This design was run with a modified .lib file in place of the original IHP SG13G2 PDK's. Gate delays, capacitances and power were changed (see the excerpt below), so these are not the results of the original IHP SG13G2. The PDK's .lef, .gds and wire RC files are unchanged.

===== src/rtl/adxl362_responder.sv =====
// adxl362_responder: SPI-slave emulation of the ADXL362 register interface
module adxl362_responder (
  input  logic        Clock,
  input  logic        Reset,
  input  logic        SCLK,
  input  logic        MOSI,
  input  logic        CS,
  output logic        MISO,
  input  logic        sample_valid,
  input  logic [11:0] sample_x,
  input  logic [11:0] sample_y,
  input  logic [11:0] sample_z,
  output logic [7:0]  power_ctl,
  output logic        measuring,
  output logic        busy
);
  typedef enum logic [2:0] {IDLE, INSTR, ADDR, DATA, IGNORE} state_t;
  state_t state, state_n;
  logic [2:0] sclk_r, cs_r;
  logic [1:0] mosi_r, vld;
  logic armed;
  logic [2:0] cnt;
  logic [6:0] rx, tx;
  logic [7:0] rx_byte, rd_val;
  logic [5:0] addr;
  logic rd, rd_xyz, data_ready, pend_v;
  logic [11:0] dx, dy, dz, px, py, pz;
  logic [7:0] wfile [15];
  logic sclk_rise, sclk_fall, cs_rise, cs_fall, byte_done, load, wr_byte, in_file, accept;
  assign sclk_rise = sclk_r[1] & ~sclk_r[2];
  assign sclk_fall = ~sclk_r[1] & sclk_r[2];
  assign cs_rise = cs_r[1] & ~cs_r[2];
  assign cs_fall = armed & ~cs_r[1] & cs_r[2];
  assign rx_byte = {rx, mosi_r[1]};
  assign byte_done = sclk_rise & (cnt == 3'd7);
  assign load = (state == DATA) & rd & sclk_fall & (cnt == 3'd0);
  assign wr_byte = (state == DATA) & ~rd & byte_done;
  assign in_file = (addr >= 6'h20) & (addr <= 6'h2E);
  assign accept = sample_valid & measuring;
  assign busy = ~cs_r[1];
  assign power_ctl = wfile[13];
  assign measuring = power_ctl[1:0] == 2'b10;
  // Synchronizers; armed only after a genuine CS-high is seen, so a CS held low across reset is not a fresh fall
  always_ff @(posedge Clock) begin
    if (Reset) begin
      sclk_r <= 3'b000;
      mosi_r <= 2'b00;
      cs_r <= 3'b111;
      vld <= 2'b00;
      armed <= 1'b0;
    end else begin
      sclk_r <= {sclk_r[1:0], SCLK};
      mosi_r <= {mosi_r[0], MOSI};
      cs_r <= {cs_r[1:0], CS};
      vld <= {vld[0], 1'b1};
      armed <= armed | (vld[1] & cs_r[1]);
    end
  end
  // FSM state register
  always_ff @(posedge Clock) begin
    if (Reset) state <= IDLE;
    else state <= state_n;
  end
  // FSM next state
  always_comb begin
    state_n = state;
    if (cs_rise) state_n = IDLE;
    else if (state == IDLE) state_n = cs_fall ? INSTR : IDLE;
    else if (byte_done)
      state_n = state == INSTR ? ((rx_byte == 8'h0A || rx_byte == 8'h0B) ? ADDR : IGNORE)
              : state == ADDR ? DATA : state;
  end
  // Register read map
  always_comb begin
    rd_val = 8'h00;
    case (addr)
      6'h00: rd_val = 8'hAD;
      6'h01: rd_val = 8'h1D;
      6'h02: rd_val = 8'hF2;
      6'h0B: rd_val = {7'b0, data_ready};
      6'h0E: rd_val = dx[7:0];
      6'h0F: rd_val = {{4{dx[11]}}, dx[11:8]};
      6'h10: rd_val = dy[7:0];
      6'h11: rd_val = {{4{dy[11]}}, dy[11:8]};
      6'h12: rd_val = dz[7:0];
      6'h13: rd_val = {{4{dz[11]}}, dz[11:8]};
      default: rd_val = in_file ? wfile[addr[3:0]] : 8'h00;
    endcase
  end
  // SPI shifting, address handling, register writes and MISO
  always_ff @(posedge Clock) begin
    if (Reset) begin
      cnt <= 3'd0;
      rx <= 7'd0;
      tx <= 7'd0;
      addr <= 6'd0;
      rd <= 1'b0;
      MISO <= 1'b0;
      rd_xyz <= 1'b0;
      for (int i = 0; i < 15; i++) wfile[i] <= 8'h00;
    end else begin
      if (state == IDLE || cs_rise) cnt <= 3'd0;
      else if (sclk_rise) cnt <= cnt + 3'd1;
      if (sclk_rise) rx <= rx_byte[6:0];
      if (state == INSTR && byte_done) rd <= rx_byte[0];
      if (state == ADDR && byte_done) addr <= rx_byte[5:0];
      else if (load || wr_byte) addr <= addr + 6'd1;
      if (wr_byte && in_file) wfile[addr[3:0]] <= rx_byte;
      if (state != DATA || cs_rise) MISO <= 1'b0;
      else if (load) begin
        MISO <= rd_val[7];
        tx <= rd_val[6:0];
      end else if (rd && sclk_fall) begin
        MISO <= tx[6];
        tx <= {tx[5:0], 1'b0};
      end
      rd_xyz <= cs_rise ? 1'b0 : rd_xyz | (load & (addr >= 6'h0E) & (addr <= 6'h13));
    end
  end
  // Sample capture: direct when idle, buffered during a burst and copied on CS rise
  always_ff @(posedge Clock) begin
    if (Reset) begin
      {dx, dy, dz, px, py, pz} <= '0;
      pend_v <= 1'b0;
      data_ready <= 1'b0;
    end else begin
      if (accept && busy) {px, py, pz} <= {sample_x, sample_y, sample_z};
      pend_v <= (accept & busy) | (pend_v & ~cs_rise);
      if (accept && !busy) {dx, dy, dz} <= {sample_x, sample_y, sample_z};
      else if (cs_rise && pend_v) {dx, dy, dz} <= {px, py, pz};
      data_ready <= ((accept && !busy) || (cs_rise && pend_v)) ? 1'b1
                  : (cs_rise && rd_xyz) ? 1'b0 : data_ready;
    end
  end
endmodule

===== config.mk =====
export PLATFORM = ihp-sg13g2
export DESIGN_NAME = adxl362_responder
export DESIGN_NICKNAME = d
export VERILOG_FILES = /design/src/rtl/adxl362_responder.sv
export SDC_FILE = /design/constraint.sdc
export NUM_CORES = 1
export LEC_CHECK = 0
export ABC_AREA = 1
export BUFFER_PORTS_ARGS = -buffer_cell sg13g2_buf_4
export CORE_UTILIZATION = 40
export CTS_CLUSTER_SIZE = 8
export DETAILED_ROUTE_END_ITERATION = 16
export LIB_FILES = /design/modified/sg13g2_stdcell_typ_1p20V_25C.lib
export PLACE_DENSITY = 0.67
export REMOVE_ABC_BUFFERS = 1
export SLEW_MARGIN = 15
export SYNTH_ARGS = -nofsm -noshare
export SYNTH_HDL_FRONTEND = slang
export SYNTH_SLANG_ARGS = --single-unit

===== constraint.sdc =====
create_clock -name Clock -period 1.5 [get_ports Clock]
set_clock_uncertainty 0.05 [all_clocks]
set_input_delay 0.15 -clock Clock [delete_from_list [all_inputs] [get_ports Clock]]
set_output_delay 0.15 -clock Clock [all_outputs]
set_load 0.02 [all_outputs]

===== ihp-sg13g2_excerpts/config.mk =====
# From ihp-sg13g2/config.mk (excerpt)
# A value set with ?= is a default, which the design's own settings replace.
export DONT_USE_CELLS += \
sg13g2_lgcp_1 \
sg13g2_sighold \
sg13g2_slgcp_1 \
sg13g2_dfrbp_2
export IO_PLACER_V ?= Metal2
export IO_PLACER_H ?= Metal3
export MIN_ROUTING_LAYER    ?= Metal2
export MAX_ROUTING_LAYER    ?= Metal5

===== ihp-sg13g2_excerpts/tech.lef =====
# From ihp-sg13g2/lef/sg13g2_tech.lef (excerpt)
LAYER Metal1
  TYPE ROUTING ;
  DIRECTION HORIZONTAL ;
  PITCH 0.42 ;
  WIDTH 0.16 ;
END Metal1
LAYER Metal2
  TYPE ROUTING ;
  DIRECTION VERTICAL ;
  PITCH 0.48 ;
  WIDTH 0.20 ;
END Metal2
LAYER Metal3
  TYPE ROUTING ;
  DIRECTION HORIZONTAL ;
  PITCH 0.42 ;
  WIDTH 0.20 ;
END Metal3
LAYER Metal4
  TYPE ROUTING ;
  DIRECTION VERTICAL ;
  PITCH 0.48 ;
  WIDTH 0.20 ;
END Metal4
LAYER Metal5
  TYPE ROUTING ;
  DIRECTION HORIZONTAL ;
  PITCH 0.42 ;
  WIDTH 0.20 ;
END Metal5
# From ihp-sg13g2/lef/sg13g2_stdcell.lef (excerpt)
SITE CoreSite
  CLASS CORE ;
  SIZE 0.48 BY 3.78 ;
END CoreSite

===== ihp-sg13g2_excerpts/setRC.tcl =====
# From ihp-sg13g2/setRC.tcl (excerpt)
# Resistance in kohm and capacitance in pF, per um of wire. Final timing uses extracted values instead.
set_layer_rc -layer Metal2 -resistance 2.53519E-03 -capacitance 1.69121E-04
set_layer_rc -layer Metal3 -resistance 1.54329E-03 -capacitance 1.82832E-04
set_layer_rc -layer Metal4 -resistance 6.31424E-04 -capacitance 1.66454E-04
set_layer_rc -layer Metal5 -resistance 6.84051E-04 -capacitance 8.57431E-05
set_wire_rc -signal -resistance 2.07259E-03 -capacitance 1.73072E-04
set_wire_rc -clock -resistance 2.48603E-03 -capacitance 1.44812E-04

===== ihp-sg13g2_excerpts/modified/cells.lib =====
/* modified .lib (not the original values) */
/* An excerpt, not the whole library; the values are the modified ones that the flow read. Cells:
   for some kinds of gate, the type with the most instances after synthesis (run 1). Some cells of
   the worst setup path after synthesis (run 1) are included. Some of that path's arcs have their
   delay table, with only the index points near the path's slews and loads. Where several tables fit
   an arc's edges, the slowest sets its delay; tables that set no delay on this path are left out.
   The other tables are samples, cut to their first index points. Everything else is left out. */
/* /design/modified/sg13g2_stdcell_typ_1p20V_25C.lib (modified) */
library (sg13g2_stdcell_typ_1p20V_25C) {
  delay_model : table_lookup;
  capacitive_load_unit (1,pf);
  leakage_power_unit : "1pW";
  time_unit : "1ns";
  voltage_unit : "1V";
  nom_voltage : 1.2;
  power_lut_template (POWER_7x7ds1) {
    variable_1 : input_transition_time;
    variable_2 : total_output_net_capacitance;
  }
  lu_table_template (TIMING_DELAY_7x7ds1) {
    variable_1 : input_net_transition;
    variable_2 : total_output_net_capacitance;
  }
  power_lut_template (passive_POWER_7x1ds1) {
    variable_1 : input_transition_time;
  }
  cell (sg13g2_a21oi_1) {
    area : 9.072;
    cell_leakage_power : 190.032;
    pin (Y) {
      direction : "output";
      function : "!((A1*A2)+B1)";
      max_capacitance : 0.3;
      internal_power () {
        related_pin : "B1";
        rise_power (POWER_7x7ds1) {
          index_1 ("0.0186, 0.0966");
          index_2 ("0.001, 0.0234, 0.039");
          values ( \
            "0.00339536, 0.00407281, 0.00401031", \
            "0.00330536, 0.00369602, 0.00376873" \
          );
        }
      }
    }
    pin (A1) {
      direction : "input";
      capacitance : 0.00304406;
    }
    pin (A2) {
      direction : "input";
      capacitance : 0.00307998;
    }
    pin (B1) {
      direction : "input";
      capacitance : 0.00290707;
    }
  }
  cell (sg13g2_a221oi_1) {
    area : 14.5152;
    pin (Y) {
      direction : "output";
      function : "!((A1*A2)+(B1*B2)+C1)";
      max_capacitance : 0.3;
      timing () {
        related_pin : "B1";
        timing_sense : negative_unate;
        timing_type : combinational;
        when : "(A1 * !A2 * B2 * !C1)";
        cell_rise (TIMING_DELAY_7x7ds1) {
          index_1 ("0.0186, 0.0966");
          index_2 ("0.001, 0.0234, 0.039");
          values ( \
            "0.11166, 0.346591, 0.507531", \
            "0.142863, 0.381362, 0.542999" \
          );
        }
      }
    }
    pin (A1) {
      direction : "input";
      capacitance : 0.00299622;
    }
    pin (A2) {
      direction : "input";
      capacitance : 0.00303249;
    }
    pin (B1) {
      direction : "input";
      capacitance : 0.00295378;
    }
    pin (B2) {
      direction : "input";
      capacitance : 0.0030508;
    }
    pin (C1) {
      direction : "input";
      capacitance : 0.00288446;
    }
  }
  cell (sg13g2_and2_1) {
    area : 9.072;
    cell_leakage_power : 181.645;
    pin (X) {
      direction : "output";
      function : "(A*B)";
      max_capacitance : 0.3;
      timing () {
        related_pin : "A";
        timing_sense : positive_unate;
        timing_type : combinational;
        cell_rise (TIMING_DELAY_7x7ds1) {
          index_1 ("0.0186, 0.0966, 0.174");
          index_2 ("0.001, 0.0234");
          values ( \
            "0.052375, 0.106715", \
            "0.0778049, 0.132914", \
            "0.0944927, 0.150254" \
          );
        }
      }
    }
    pin (A) {
      direction : "input";
      capacitance : 0.00266969;
    }
    pin (B) {
      direction : "input";
      capacitance : 0.00266293;
    }
  }
  cell (sg13g2_buf_1) {
    area : 7.2576;
    cell_leakage_power : 206.293;
    pin (X) {
      direction : "output";
      function : "A";
      max_capacitance : 0.3;
    }
    pin (A) {
      direction : "input";
      capacitance : 0.00248973;
    }
  }
  cell (sg13g2_buf_2) {
    area : 9.072;
    pin (X) {
      direction : "output";
      function : "A";
      max_capacitance : 0.6;
      timing () {
        related_pin : "A";
        timing_sense : positive_unate;
        timing_type : combinational;
        cell_rise (TIMING_DELAY_7x7ds1) {
          index_1 ("0.0186, 0.0966");
          index_2 ("0.001, 0.0468");
          values ( \
            "0.0667213, 0.15018", \
            "0.111275, 0.19602" \
          );
        }
      }
    }
    pin (A) {
      direction : "input";
      capacitance : 0.00288119;
    }
  }
  cell (sg13g2_dfrbpq_1) {
    area : 48.9888;
    cell_leakage_power : 556.462;
    pin (Q) {
      direction : "output";
      function : "IQ";
      max_capacitance : 0.3;
      timing () {
        related_pin : "CLK";
        timing_sense : non_unate;
        timing_type : rising_edge;
        cell_rise (TIMING_DELAY_7x7ds1) {
          index_1 ("0.0186, 0.0966, 0.174");
          index_2 ("0.0234, 0.039");
          values ( \
            "0.21934, 0.262223", \
            "0.257105, 0.300103", \
            "0.282398, 0.325384" \
          );
        }
      }
    }
    pin (CLK) {
      direction : "input";
      capacitance : 0.00332362;
      internal_power () {
        rise_power (passive_POWER_7x1ds1) {
          index_1 ("0.0186, 0.0966");
          values ( \
            "0.0186691, 0.0180162" \
          );
        }
      }
    }
    pin (D) {
      direction : "input";
      capacitance : 0.00170354;
    }
    pin (RESET_B) {
      direction : "input";
      capacitance : 0.00610399;
    }
    ff (IQ,IQN) {
      clear : "RESET_B'";
      clocked_on : "CLK";
      next_state : "D";
    }
  }
  cell (sg13g2_inv_1) {
    area : 5.4432;
    cell_leakage_power : 80.0141;
    pin (Y) {
      direction : "output";
      function : "!(A)";
      max_capacitance : 0.3;
      timing () {
        related_pin : "A";
        timing_sense : negative_unate;
        timing_type : combinational;
        cell_rise (TIMING_DELAY_7x7ds1) {
          index_1 ("0.0186, 0.0966, 0.174");
          index_2 ("0.001, 0.0234, 0.039");
          values ( \
            "0.024472, 0.101027, 0.152483", \
            "0.0474017, 0.151581, 0.205087", \
            "0.0588566, 0.191626, 0.251372" \
          );
        }
        cell_fall (TIMING_DELAY_7x7ds1) {
          index_1 ("0.0966, 0.174, 0.3294");
          index_2 ("0.001, 0.0234, 0.039");
          values ( \
            "0.0472242, 0.140241, 0.185024", \
            "0.0599841, 0.180755, 0.233445", \
            "0.076122, 0.24138, 0.30935" \
          );
        }
      }
    }
    pin (A) {
      direction : "input";
      capacitance : 0.00375636;
    }
  }
  cell (sg13g2_nand2_1) {
    area : 7.2576;
    cell_leakage_power : 80.4331;
    pin (Y) {
      direction : "output";
      function : "!(A*B)";
      max_capacitance : 0.3;
      timing () {
        related_pin : "A";
        timing_sense : negative_unate;
        timing_type : combinational;
        cell_fall (TIMING_DELAY_7x7ds1) {
          index_1 ("0.0186, 0.0966, 0.174, 0.3294");
          index_2 ("0.001, 0.0234, 0.039");
          values ( \
            "0.0238179, 0.0980722, 0.148428", \
            "0.0418156, 0.130823, 0.18184", \
            "0.0519604, 0.158946, 0.21345", \
            "0.0658339, 0.203152, 0.267093" \
          );
        }
      }
      internal_power () {
        related_pin : "B";
        rise_power (POWER_7x7ds1) {
          index_1 ("0.0186, 0.0966, 0.174");
          index_2 ("0.001, 0.0234, 0.039");
          values ( \
            "0.00329922, 0.00354876, 0.00350701", \
            "0.0030412, 0.00331852, 0.00332731", \
            "0.00323797, 0.00321422, 0.00327698" \
          );
        }
      }
    }
    pin (A) {
      direction : "input";
      capacitance : 0.00334768;
    }
    pin (B) {
      direction : "input";
      capacitance : 0.00345462;
    }
  }
  cell (sg13g2_nor2_1) {
    area : 7.2576;
    cell_leakage_power : 99.5082;
    pin (Y) {
      direction : "output";
      function : "!(A+B)";
      max_capacitance : 0.3;
      timing () {
        related_pin : "B";
        timing_sense : negative_unate;
        timing_type : combinational;
        cell_rise (TIMING_DELAY_7x7ds1) {
          index_1 ("0.0186, 0.0966");
          index_2 ("0.0234, 0.039");
          values ( \
            "0.201461, 0.309572", \
            "0.243826, 0.352057" \
          );
        }
      }
    }
    pin (A) {
      direction : "input";
      capacitance : 0.00328393;
    }
    pin (B) {
      direction : "input";
      capacitance : 0.00315258;
    }
  }
  cell (sg13g2_o21ai_1) {
    area : 9.072;
    cell_leakage_power : 153.234;
    pin (Y) {
      direction : "output";
      function : "!((A1+A2)*B1)";
      max_capacitance : 0.3;
      timing () {
        related_pin : "A1";
        timing_sense : negative_unate;
        timing_type : combinational;
        cell_rise (TIMING_DELAY_7x7ds1) {
          index_1 ("0.0186, 0.0966, 0.174");
          index_2 ("0.001, 0.0234, 0.039");
          values ( \
            "0.0835519, 0.279534, 0.41373", \
            "0.119185, 0.32004, 0.45459", \
            "0.142355, 0.354706, 0.489749" \
          );
        }
      }
    }
    pin (A1) {
      direction : "input";
      capacitance : 0.00411329;
    }
    pin (A2) {
      direction : "input";
      capacitance : 0.00407553;
    }
    pin (B1) {
      direction : "input";
      capacitance : 0.00391575;
    }
  }
  cell (sg13g2_tiehi) {
    area : 7.2576;
    cell_leakage_power : 63.292;
    pin (L_HI) {
      direction : "output";
      function : "1";
    }
  }
  cell (sg13g2_xnor2_1) {
    area : 14.5152;
    cell_leakage_power : 247.354;
    pin (Y) {
      direction : "output";
      function : "!(A^B)";
      max_capacitance : 0.3;
      timing () {
        related_pin : "A";
        timing_sense : non_unate;
        timing_type : combinational;
        cell_rise (TIMING_DELAY_7x7ds1) {
          index_1 ("0.0186, 0.0966, 0.174");
          index_2 ("0.001, 0.0234, 0.039");
          values ( \
            "0.0397092, 0.136083, 0.201733", \
            "0.0598146, 0.159566, 0.225482", \
            "0.0723045, 0.179848, 0.246333" \
          );
        }
      }
    }
    pin (A) {
      direction : "input";
      capacitance : 0.00618397;
    }
    pin (B) {
      direction : "input";
      capacitance : 0.00559714;
    }
  }
}

# results with the modified .lib
==> Word level (Yosys, flattened, before mapping) <==
Memories as Yosys holds them, arrays and structs flattened. A register that Yosys moved wholly into a read port is not among the register bits.
Cells that the tools add are included.
{ "op_classes": {"order_cmp": 4, "bitwise_logic": 28, "add_sub_neg": 2, "muxes": 33, "eq_ne": 17, "reduce_logical": 28} }
{ "ops": {"columns": ["operator", "count"], "rows": [
  ["$pmux 8 s10", 1],
  ["$mux 12", 6],
  ["$eq 6x5->1 const B", 4],
  ["$and 1x1->1", 18],
  ["$eq 6x4->1 const B", 3],
  ["$eq 8x4->1 const B", 2],
  ["$mux 8", 2],
  ["$mux 3", 5],
  ["$mux 7", 2],
  ["$mux 1", 12],
  ["$mux 4", 3],
  ["$mux 6", 2],
  ["$reduce_bool 2->1", 5],
  ["$logic_and 1x1->1", 8],
  ["$reduce_or 8->1", 1],
  ["$not 1->1", 7],
  ["$add 6x1->6 const B", 1],
  ["$eq 3x2->1 const B", 2],
  ["$eq 6x1->1 const B", 1],
  ["$eq 6x2->1 const B", 1],
  ["$ge 6x4->1 const B", 1],
  ["$ge 6x6->1 const B", 1],
  ["$le 6x5->1 const B", 1],
  ["$le 6x6->1 const B", 1],
  ["12 further kinds", 22]
]} }
{ "word_totals": {"elab_cells": 135, "mem_bits_rw": 120, "reg_bits": 114, "out_inout_bits": 11, "memories": 1} }
{ "mem_list": {"columns": ["memory", "depth", "width", "rd", "rd_ports_with_merged_regs", "wr", "line", "source"], "rows": [
  ["wfile", 15, 8, 2, 1, 15, "28", "logic [7:0] wfile [15];"]
]} }

==> Logic depth before layout (Yosys ltp) <==
Gate-level depths: netlist (run 1).
{ "depth": {"word_depth": 10, "mapped_depth": 14, "mapped_depth_nobuf": 12} }

==> Worst setup path before layout (run 1) <==
No wires, ideal clock.
{ "synth_path": {"path_type": "reg2reg", "from": "memory wfile[13][1]", "to": "register dx[10]", "slack_ps": -72, "required_time_ps": 1306, "n_path_buf": 2, "arrival_ps": 1379, "path_stages_with_launch": 11, "path_cell_list": "dfrbpq_1 > inv_1 > nor2_1 > nand2_1 > inv_1 > nand2_1 > inv_1 > buf_2 > buf_2 > a21oi_1 > a221oi_1"} }
{ "synth_rtl": {"columns": ["item", "line", "source"], "rows": [
  ["start, declared", "28", null],
  ["end signal, assigned", "129", "if (accept && !busy) {dx, dy, dz} <= {sample_x, sample_y, sample_z};"],
  ["end signal, assigned", "130", "else if (cs_rise && pend_v) {dx, dy, dz} <= {px, py, pz};"],
  ["end, declared", "27", "logic [11:0] dx, dy, dz, px, py, pz;"]
]} }

==> Cells and area after synthesis (run 1), for the excerpt's cell types <==
{ "synth_cells_by_type": {"columns": ["cell_type", "count", "total_area_um2"], "rows": [
  ["nand2_1", 384, 2786.9],
  ["dfrbpq_1", 238, 11659.3],
  ["a21oi_1", 104, 943.5],
  ["buf_1", 90, 653.2],
  ["inv_1", 88, 479.0],
  ["o21ai_1", 72, 653.2],
  ["nor2_1", 38, 275.8],
  ["a221oi_1", 29, 420.9],
  ["and2_1", 25, 226.8],
  ["buf_2", 8, 72.6],
  ["xnor2_1", 2, 29.0],
  ["tiehi", 1, 7.3],
  ["types not in the excerpt (14)", 445, 4251.1],
  ["total", 1524, 22458.6]
]} }

==> Cell delays on the worst setup path before layout (run 1) <==
No wires, ideal clock.
{ "synth_path_start": {"path_type": "reg2reg", "launch_clock_arrival_ns": 0.0000} }
{ "synth_path_arcs": {"columns": ["cell_type", "arc", "edge_in_out", "input_transition_ns", "output_load_pF", "arc_delay_ns", "t_out_ns"], "rows": [
  ["dfrbpq_1", "CLK->Q", "rise->rise", 0.0000, 0.0274, 0.2214, 0.2214],
  ["inv_1", "A->Y", "rise->fall", 0.1181, 0.0064, 0.0749, 0.2964],
  ["nor2_1", "B->Y", "fall->rise", 0.0524, 0.0234, 0.2198, 0.5161],
  ["nand2_1", "A->Y", "rise->fall", 0.2501, 0.0068, 0.0901, 0.6062],
  ["inv_1", "A->Y", "fall->rise", 0.0697, 0.0034, 0.0496, 0.6558],
  ["nand2_1", "A->Y", "rise->fall", 0.0387, 0.0306, 0.1299, 0.7858],
  ["inv_1", "A->Y", "fall->rise", 0.1469, 0.0080, 0.0930, 0.8788],
  ["buf_2", "A->X", "rise->rise", 0.0752, 0.0288, 0.1502, 1.0290],
  ["buf_2", "A->X", "rise->rise", 0.0836, 0.0298, 0.1570, 1.1860],
  ["a21oi_1", "B1->Y", "rise->fall", 0.0861, 0.0030, 0.0556, 1.2416],
  ["a221oi_1", "B1->Y", "fall->rise", 0.0640, 0.0017, 0.1372, 1.3787]
]} }
{ "synth_capture": {"arrival_ns": 1.3787, "required_time_ns": 1.3064, "slack_ns": -0.0723} }

# results with the modified .lib
==> flow_summary.toml, run 1 <==
[sta]
slew_violations = 0
setup_ws_ns = -0.111
finalHoldViolCount = 0
setup_viol = 92
hold_slack_ns = 0.0964
grt_setup_unrepaired = "yes"
period_share_pct = 107
worst_pin_slew_ns = 0.421
max_freq_mhz = 621
slew_headroom_pct = 83.2
period_needed_ns = 1.61
drv_fanout = 0

[setup_path]
arrival_ns = 1.82
regToRegStartpoint = "sclk_r[1]$_SDFF_PP0_"
critPathCaptureType = "flop"
critPathKind = "flop to flop"
cp-startpoint = "sclk_r[1]$_SDFF_PP0_"
cp.required_ns = 1.71
worst_setup_path_start_kind = "flop"
path_max_fanout = 8

[min_path]
min_path_type = "input pin to flop"
min_from = "Reset"

[place]
placed_area_um2 = 26400
port-buffer-count = 52
globalplace.congestion = 0.483
dp_hpwl_um = 36200
place_ws_ns = -0.123

[outcome]
violations = "negative setup slack"
status = "finished with violations"

[drt]
num_vias = 11308
first_pass_iters = 5
initialDrtViolationCount = 632
routed_wl_um = 47700
drc = 0
wire_per_inst_um = 23.4
ant_nets = 0
via_per_inst = 5.55

[power_and_ir_drop]
p_leak_nw = 2090
swShare_pct = 11.9
power_density_nw_per_um2 = 711
p_sw_w = 0.00248
p_comb_share_pct = 3.1
vdd_drop_max_uv = 28600
total_power_w = 0.0208
clkPwrFrac_pct = 26.5
p_int_w = 0.0183
p_seq_share_pct = 70.4

[floorplan]
coreArea_um2 = 55500
tapcell.inserted = 0
initial_core_util_pct = 40.5
dieArea_um2 = 74000
num_io_pins = 53
fp.dieW_um = 272
die_h_um = 272
row_count = 62

[clock_network]
cts_tree = "done"
clockBufferDepth = 3
cts_root_buffer = "buf_8"
clk_latency_ns = 0.38
cts_sinks = 238
clk_pin_slew_worst_paths_ns = 0.03
cts_made_buffers = 39
htree_levels = 3

[yosys]
synth_cell_types = 26
muxShareOfSynthArea_pct = 0
yosys-top-cells-area = "dfrbpq_1, nand2_1, nand3_1"
synth-compound-area-share_pct = 8.98
synth-xor-area-share_pct = 0.129
synth_area_leader_cell = "dfrbpq_1"
ys.warnings.count = 2
ys_ff_latch = 238
synthSimpleGateAreaFrac_pct = 31.5
synth_comb_area_leader = "simple AND/OR/NAND/NOR gates"
netlist_area_um2 = 22500
avgSynthCellArea_um2 = 14.7
syn_inst = 1524
synth_sequential_area_ratio_pct = 51.9
synth_top_area_share_pct = 51.9

[cells_and_area]
final_common_cell = "nand2_1"
fill_cells = 3156
final-seq-area_um2 = 11700
fin_util_pct = 52.8
final_cell_mix = "nand2_1, nand3_1, tiehi, dfrbpq_1, buf_1"
area_delta_synth_final_pct = 30.3
drive_above_1_share_pct = 11.9
nNetsFinal = 2080
multiInputGateArea_um2 = 9220
diodes = 0
final_area_um2 = 29300

[global_routing]
grt_pass1_wl_um = 74500
grt_util_all_layers_pct = 8.42
overflow = 0
grt_pass1_vias = 11386
grt_max_degree = 9
antenna_found_initial = 0

[run]
drv_cap = 0
critical path, cell delays in order (launching register included):
cell and delay [ns]:
dfrbpq_2 0.20, inv_4 0.03, nor2_2 0.07, nand3_1 0.07
buf_1 0.11, nor2_2 0.07, nand3b_1 0.10, nor2_2 0.10
buf_8 0.13, buf_16 0.10, nand3_1 0.11, buf_8 0.15
buf_1 0.10, nand3_1 0.05, nand2_1 0.05
cell type report:
type | count | area share (%)
clock buffers | 41 | 5.69
clock inverters | 1 | 0.0248
inverters | 104 | 2.34
multi-input cells | 1065 | 31.5
flip-flops and latches | 238 | 39.9
tie cells | 238 | 5.90
repair buffers | 352 | 14.7
what timing repair did:
| action | 4_1_cts | 5_1_grt |
|---|---|---|
| endpoints found under the hold margin | 77 | 0 |
| hold buffers | 40 | 0 |
| gates cloned | 0 | 0 |
| setup buffers | 12 | 15 |
| gates resized for setup | 9 | 57 |
| setup endpoints to repair | 132 | 152 |
| pin swaps | 1 | 13 |
power groups by stage:
stage                     sequential [W]  combinational, W  clock (W)
after global routing              0.0146          0.000708    0.00579
after detailed placement          0.0148          0.000555          0
after global placement            0.0148          0.000542          0
after CTS                         0.0146          0.000621    0.00559
final                             0.0146          0.000643    0.00551
after floorplan                   0.0148          0.000317          0
Yosys cell counts:
cell type  instances
a21oi_1          104
a221oi_1          29
and2_1            25
buf_1             90
buf_2              8
buf_4             14
buf_8              4
dfrbpq_1         238
inv_1             88
inv_2              7
inv_4              6
inv_8              3
nand2_1          384
nand2_2            2
nand2b_1         105
nand3_1          272
nand3b_1           3
nand4_1           18
nor2_1            38
nor2_2             3
nor2b_1            3
nor3_1             4
nor4_1             1
o21ai_1           72
tiehi              1
xnor2_1            2
worst paths after layout:
kind / slack [ns] / to / cells after the start
max: -0.11 / wfile[10][0]$_SDFFCE_PN0P_ / 14
min reg2reg: 0.20 / vld[1]$_SDFF_PP0_ / 1
max reg2reg: -0.11 / wfile[10][0]$_SDFFCE_PN0P_ / 14
min: 0.1 / sclk_r[0]$_SDFF_PP0_ / 4
per-layer routing:
metal   vias up  GRT usage (%)  routed length (um)
Metal4        0         0.0928                1490
Metal2     5030           21.4               26100
Metal5        -              0                   0
Metal1     6030              -                   -
Metal3      248           13.0               20200
stage by stage:
stage | TNS (ns) | instances
6_report | -3.20 | 2039
3_5_place_dp | -9.35 | 1936
4_1_cts | 0 | 2029
3_3_place_gp | -3.59 | 1929
5_1_grt | -15.06 | 2039
2_1_floorplan | -434.41 | 1645
flip-flops by register name, indices dropped and copies added (netlist names), 2 cells and up, named ones only:
| name | flops |
|---|---|
| py | 12 |
| cnt | 3 |
| wfile | 120 |
| cs_r | 3 |
| sclk_r | 3 |
| pz | 12 |
| dz | 12 |
| mosi_r | 2 |
| vld | 2 |
| px | 12 |
| tx | 7 |
| rx | 7 |
| dy | 12 |
| dx | 12 |
| state | 3 |
| addr | 6 |
logic make-up after synthesis:
group	count (synthesis)
simple gates	858
flops	238
buf+inv	220
compound gates	205
xor+xnor	2
other cells	1
No activity file was read; power rests on OpenSTA's default activity.
==> run 2: changes to the inputs <==
CELL_PAD_IN_SITES_DETAIL_PLACEMENT = 1   (was unset)
CELL_PAD_IN_SITES_GLOBAL_PLACEMENT = 1   (was unset)
PLACE_DENSITY = 0.79   (was 0.67)
# results with the modified .lib
==> run 2 against run 1 <==
The flow still finishes with violations (negative setup slack). Register-to-register slack better by 0.04 ns. Clock power hardly changed. Die area stayed put. Non-clock buffer count is 2 higher. Sequential share of layout area is 0.51 points lower. Fmax is 2.5% higher. Worst hold slack better by 0.10 ns. Count of clock-buffer cells in the layout stayed put. Global-route usage is 1.2 points higher. Largest cell class unchanged. Largest power group unchanged. Highest routed layer unchanged.
==> flow_summary.toml, run 2 (synthesis results as in run 1) <==
[drt]
via_per_inst = 5.65
num_vias = 11527
wire_per_inst_um = 26.5
drc = 0
ant_nets = 0
initialDrtViolationCount = 577
routed_wl_um = 54200
first_pass_iters = 5

[sta]
grt_setup_unrepaired = "yes"
setup_tns_ns = -2.94
max_freq_mhz = 636
period_share_pct = 105
slew_headroom_pct = 81.3
period_needed_ns = 1.57
slew_violations = 0
setup_ws_ns = -0.0713
drv_fanout = 0
worst_pin_slew_ns = 0.469
setup_viol = 93
finalHoldViolCount = 0

[clock_network]
clk_latency_ns = 0.37
cts_made_buffers = 39
cts_root_buffer = "buf_8"
clockBufferDepth = 3
cts_tree = "done"
cts_sinks = 238
htree_levels = 3
clk_pin_slew_worst_paths_ns = 0.03

[floorplan]
fp.dieW_um = 272
num_io_pins = 53
die_h_um = 272
initial_core_util_pct = 40.5
row_count = 62
dieArea_um2 = 74000
coreArea_um2 = 55500
tapcell.inserted = 0

[setup_path]
critical_path.cell_chain = "inv_4 > nor2_2 > nand3_1 > nor2_2 > nand3b_1 > nor2_2 > buf_8 > buf_8 > nand3_1 > buf_8 > inv_8 > nand2_1 > nand2_1"
path_buf_inv = 5
critPathCaptureType = "flop"
max_stage_delay_ns = 0.20
slowest_stage = "dfrbpq_2"
path_delay_family = "simple AND/OR/NAND/NOR gates"
worst_setup_path_start_kind = "flop"
cp.required_ns = 1.71
arrival_ns = 1.78
path_max_fanout = 8
critPathKind = "flop to flop"

[cells_and_area]
diodes = 0
final_cell_mix = "nand2_1, nand3_1, tiehi, dfrbpq_1, buf_1"
area_delta_synth_final_pct = 32.0
final_common_cell = "nand2_1"
drive_above_1_share_pct = 15.5
layout.cells.non_filler = 2041
nNetsFinal = 2082
fill_cells = 3846
fin_util_pct = 53.5
largest_reg_flops = 120
top_register = "wfile"

[place]
port-buffer-count = 52
dp_hpwl_um = 40700
globalplace.congestion = 0.482
placed_cells = 1929

[global_routing]
overflow = 0
antenna_found_initial = 0
grt_max_degree = 9
grt_pass1_vias = 12145
grt_util_all_layers_pct = 9.62
grt_pass1_wl_um = 84200

[min_path]
min_path_type = "input pin to flop"

[outcome]
violations = "negative setup slack"
status = "finished with violations"

[power_and_ir_drop]
power_density_nw_per_um2 = 702
vdd_drop_max_uv = 19300
p_leak_nw = 1860

[run]
drv_cap = 0
==> run 2: final timing paths <==
check,startpoint,endpoint,slack (ns),cells past startpoint
setup / recovery,sclk_r[1]$_SDFF_PP0_,wfile[9][1]$_SDFFCE_PN0P_,-0.07,13
hold / removal,sample_valid,pend_v$_SDFF_PP0_,0.20,6
setup reg to reg,sclk_r[1]$_SDFF_PP0_,wfile[9][1]$_SDFFCE_PN0P_,-0.07,13
hold reg to reg,vld[0]$_DFF_P_,vld[1]$_SDFF_PP0_,0.20,1
==> run 2: power breakdown <==
part           total [W]  switching [W]  internal [W]
logic           0.000653       0.000385      0.000268
clock network    0.00552        0.00210       0.00343
registers         0.0146      0.0000306        0.0146
total             0.0208        0.00251        0.0183
==> run 2: worst min-delay path, stage by stage <==
cell	delay, ns
buf_4	0.07
nand2_2	0.07
nor2_2	0.08
buf_1	0.09
inv_1	0.04
a21oi_1	0.07
==> run 2: metrics by stage <==
stage | power, W | hold WS, ns | worst slack (ns) | instance area, um2
after CTS | 0.0208 | 0.178 | -0.105 | 29200
final | 0.0208 | 0.196 | -0.0713 | 29600
after detailed placement | 0.0153 | 0.189 | -0.149 | 26300
after floorplan | 0.0151 | 0.157 | -2.36 | 23200
after global placement | 0.0153 | 0.185 | -0.112 | 26300
after global routing | 0.0212 | 0.184 | -0.215 | 29600
==> run 2: layer usage <==
layer	vias up	global-route usage [%]	wire length, um
Metal5	-	0	0
Metal4	0	0.0464	1380
Metal3	211	13.9	21300
Metal2	5296	25.6	31500
Metal1	6020	-	-
==> run 2: repair_timing <==
item,CTS,global route
setup endpoints to repair,172,197
endpoints found under the hold margin,77,0
setup buffers,22,16
pin swaps,37,16
hold buffers,40,0
gates resized for setup,75,74
==> run 2: final cells by class <==
type                    count  area, um2  share of cell area, %
flip-flops and latches    238      11700                   39.3
multi-input cells        1065       9330                   31.5
repair buffers            354       4550                   15.3
tie cells                 238       1730                   5.83
clock buffers              41       1660                   5.61
inverters                 104        706                   2.38
clock inverters             1       7.26                 0.0245
==> run 3: changes to the inputs <==
CTS_BUF_LIST = sg13g2_buf_16   (was unset)
# results with the modified .lib
==> run 3 against run 2 <==
The run still ends with negative setup slack unresolved. First-iteration DRC count grew 14%. Sequential power about the same. Largest power group unchanged. Utilization rose by 0.25 points.
==> flow_summary.toml, run 3 (synthesis results as in run 1) <==
[setup_path]
arrival_ns = 1.86
path_max_fanout = 8
reg2regPathDepth = 13
cpMostUsedCell = "nor2_2"
cp.required_ns = 1.66
critPathCaptureType = "flop"
critical_path.cell_chain = "inv_4 > nor2_2 > nand3_1 > buf_2 > nor2_2 > nand3b_1 > nor2_2 > buf_8 > nand3_1 > buf_8 > inv_8 > nand2_2 > nand2_2"
rr_endpoint = "wfile[9][1]$_SDFFCE_PN0P_"
slowest_stage = "nor2_2"
reg2reg_slack_ns = -0.21
regToRegStartpoint = "sclk_r[1]$_SDFF_PP0_"
max_stage_delay_ns = 0.23
cp-startpoint = "sclk_r[1]$_SDFF_PP0_"
critPathKind = "flop to flop"
worst_setup_path_start_kind = "flop"

[cells_and_area]
largest_reg_flops = 120
final_cell_mix = "nand2_1, nand3_1, tiehi, dfrbpq_1, buf_1"
nNetsFinal = 2080
layout.cells.non_filler = 2039
final_common_cell = "nand2_1"
fin_util_pct = 53.7
drive_above_1_share_pct = 16.1
top_register = "wfile"
area_delta_synth_final_pct = 32.6
diodes = 0

[drt]
wire_per_inst_um = 26.8
via_per_inst = 5.65
num_vias = 11530
ant_nets = 0
initialDrtViolationCount = 656
drc = 0
first_pass_iters = 4
routed_wl_um = 54700

[global_routing]
antenna_found_initial = 0
grt_util_all_layers_pct = 9.66
grt_pass1_vias = 12111
grt_max_degree = 9
overflow = 0
grt_pass1_wl_um = 84700

[sta]
slew_headroom_pct = 81.3
worst_pin_slew_ns = 0.468
drv_fanout = 0
setup_ws_ns = -0.207
grt_setup_unrepaired = "yes"
max_freq_mhz = 586
setup_viol = 120
period_needed_ns = 1.71
finalHoldViolCount = 0
slew_violations = 0
period_share_pct = 114

[floorplan]
tapcell.inserted = 0
num_io_pins = 53
fp.dieW_um = 272
initial_core_util_pct = 40.5
coreArea_um2 = 55500
dieArea_um2 = 74000
row_count = 62
die_h_um = 272

[clock_network]
cts_root_buffer = "buf_16"
htree_levels = 3
cts_sinks = 238
clockBufferDepth = 3
cts_tree = "done"
clk_pin_slew_worst_paths_ns = 0.03
clk_latency_ns = 0.32
cts_made_buffers = 39

[min_path]
min_from = "sample_y[6]"
worstHoldPathCells = 3
min_path_type = "input pin to flop"
holdPathEnd = "py[6]$_SDFFE_PP0P_"

[power_and_ir_drop]
p_leak_nw = 1850
vdd_drop_max_uv = 11700
total_power_w = 0.0213
power_density_nw_per_um2 = 716

[place]
dp_hpwl_um = 40700
port-buffer-count = 52
placed_cells = 1929
globalplace.congestion = 0.482

[run]
drv_cap = 0

[outcome]
status = "finished with violations"
violations = "negative setup slack"
-- run 3: cell type report --
cell class / instances / area, um2
sequential: 238 / 11700
clock buffer: 41 / 1860
inverter: 104 / 719
fill: 3810 / 25700
tie: 238 / 1730
clock inverter: 1 / 7.26
timing repair buffer: 352 / 4420
multi-input combinational: 1065 / 9390
-- run 3: worst max path at each step --
stage / end / slack [ns] / cells after the start
after global routing: wfile[5][5]$_SDFFCE_PN0P_ / -0.32 / 13
after global placement: MISO$_SDFFE_PP0P_ / -0.11 / 11
after CTS: wfile[12][3]$_SDFFCE_PN0P_ / -0.10 / 12
final: wfile[9][1]$_SDFFCE_PN0P_ / -0.21 / 13
after detailed placement: MISO$_SDFFE_PP0P_ / -0.15 / 11
after floorplan: wfile[13][3]$_SDFFCE_PN0P_ / -2.36 / 7
-- run 3: power breakdown --
group	switching, W	total (W)	internal, W
Sequential	0.0000309	0.0146	0.0146
Clock	0.00218	0.00605	0.00386
Combinational	0.000382	0.000643	0.000260
Total	0.00260	0.0213	0.0187
-- run 3: repair_timing --
action	CTS	global route
hold buffers	35	0
pin swaps	33	20
endpoints found under the hold margin	37	0
setup buffers	24	16
resized for setup	75	82
endpoints found under the setup margin	180	201
-- run 3: stage by stage --
step           hold WS (ns)  cell area [um2]  TNS, ns  setup slack [ns]
2_1_floorplan         0.157            23200  -434.41             -2.36
3_3_place_gp          0.185            26300    -1.52            -0.112
3_5_place_dp          0.189            26300    -8.68            -0.149
4_1_cts             0.00291            29300    -6.34            -0.104
5_1_grt             0.00805            29800   -33.51            -0.317
6_report             0.0249            29800   -19.68            -0.207
-- run 3: layer usage --
layer | global-route usage [%] | vias to the layer above | wire (um)
Metal4 | 0.215 | 0 | 1550
Metal3 | 13.8 | 224 | 21300
Metal1 | - | 6012 | -
Metal5 | 0 | - | 0
Metal2 | 25.8 | 5294 | 31800
-- run 3: worst max-delay path, delay by kind of cell (launching register included) --
kind          cells  cell delay [ns]
buf+inv           5             0.53
flops             1             0.20
simple gates      8             0.80
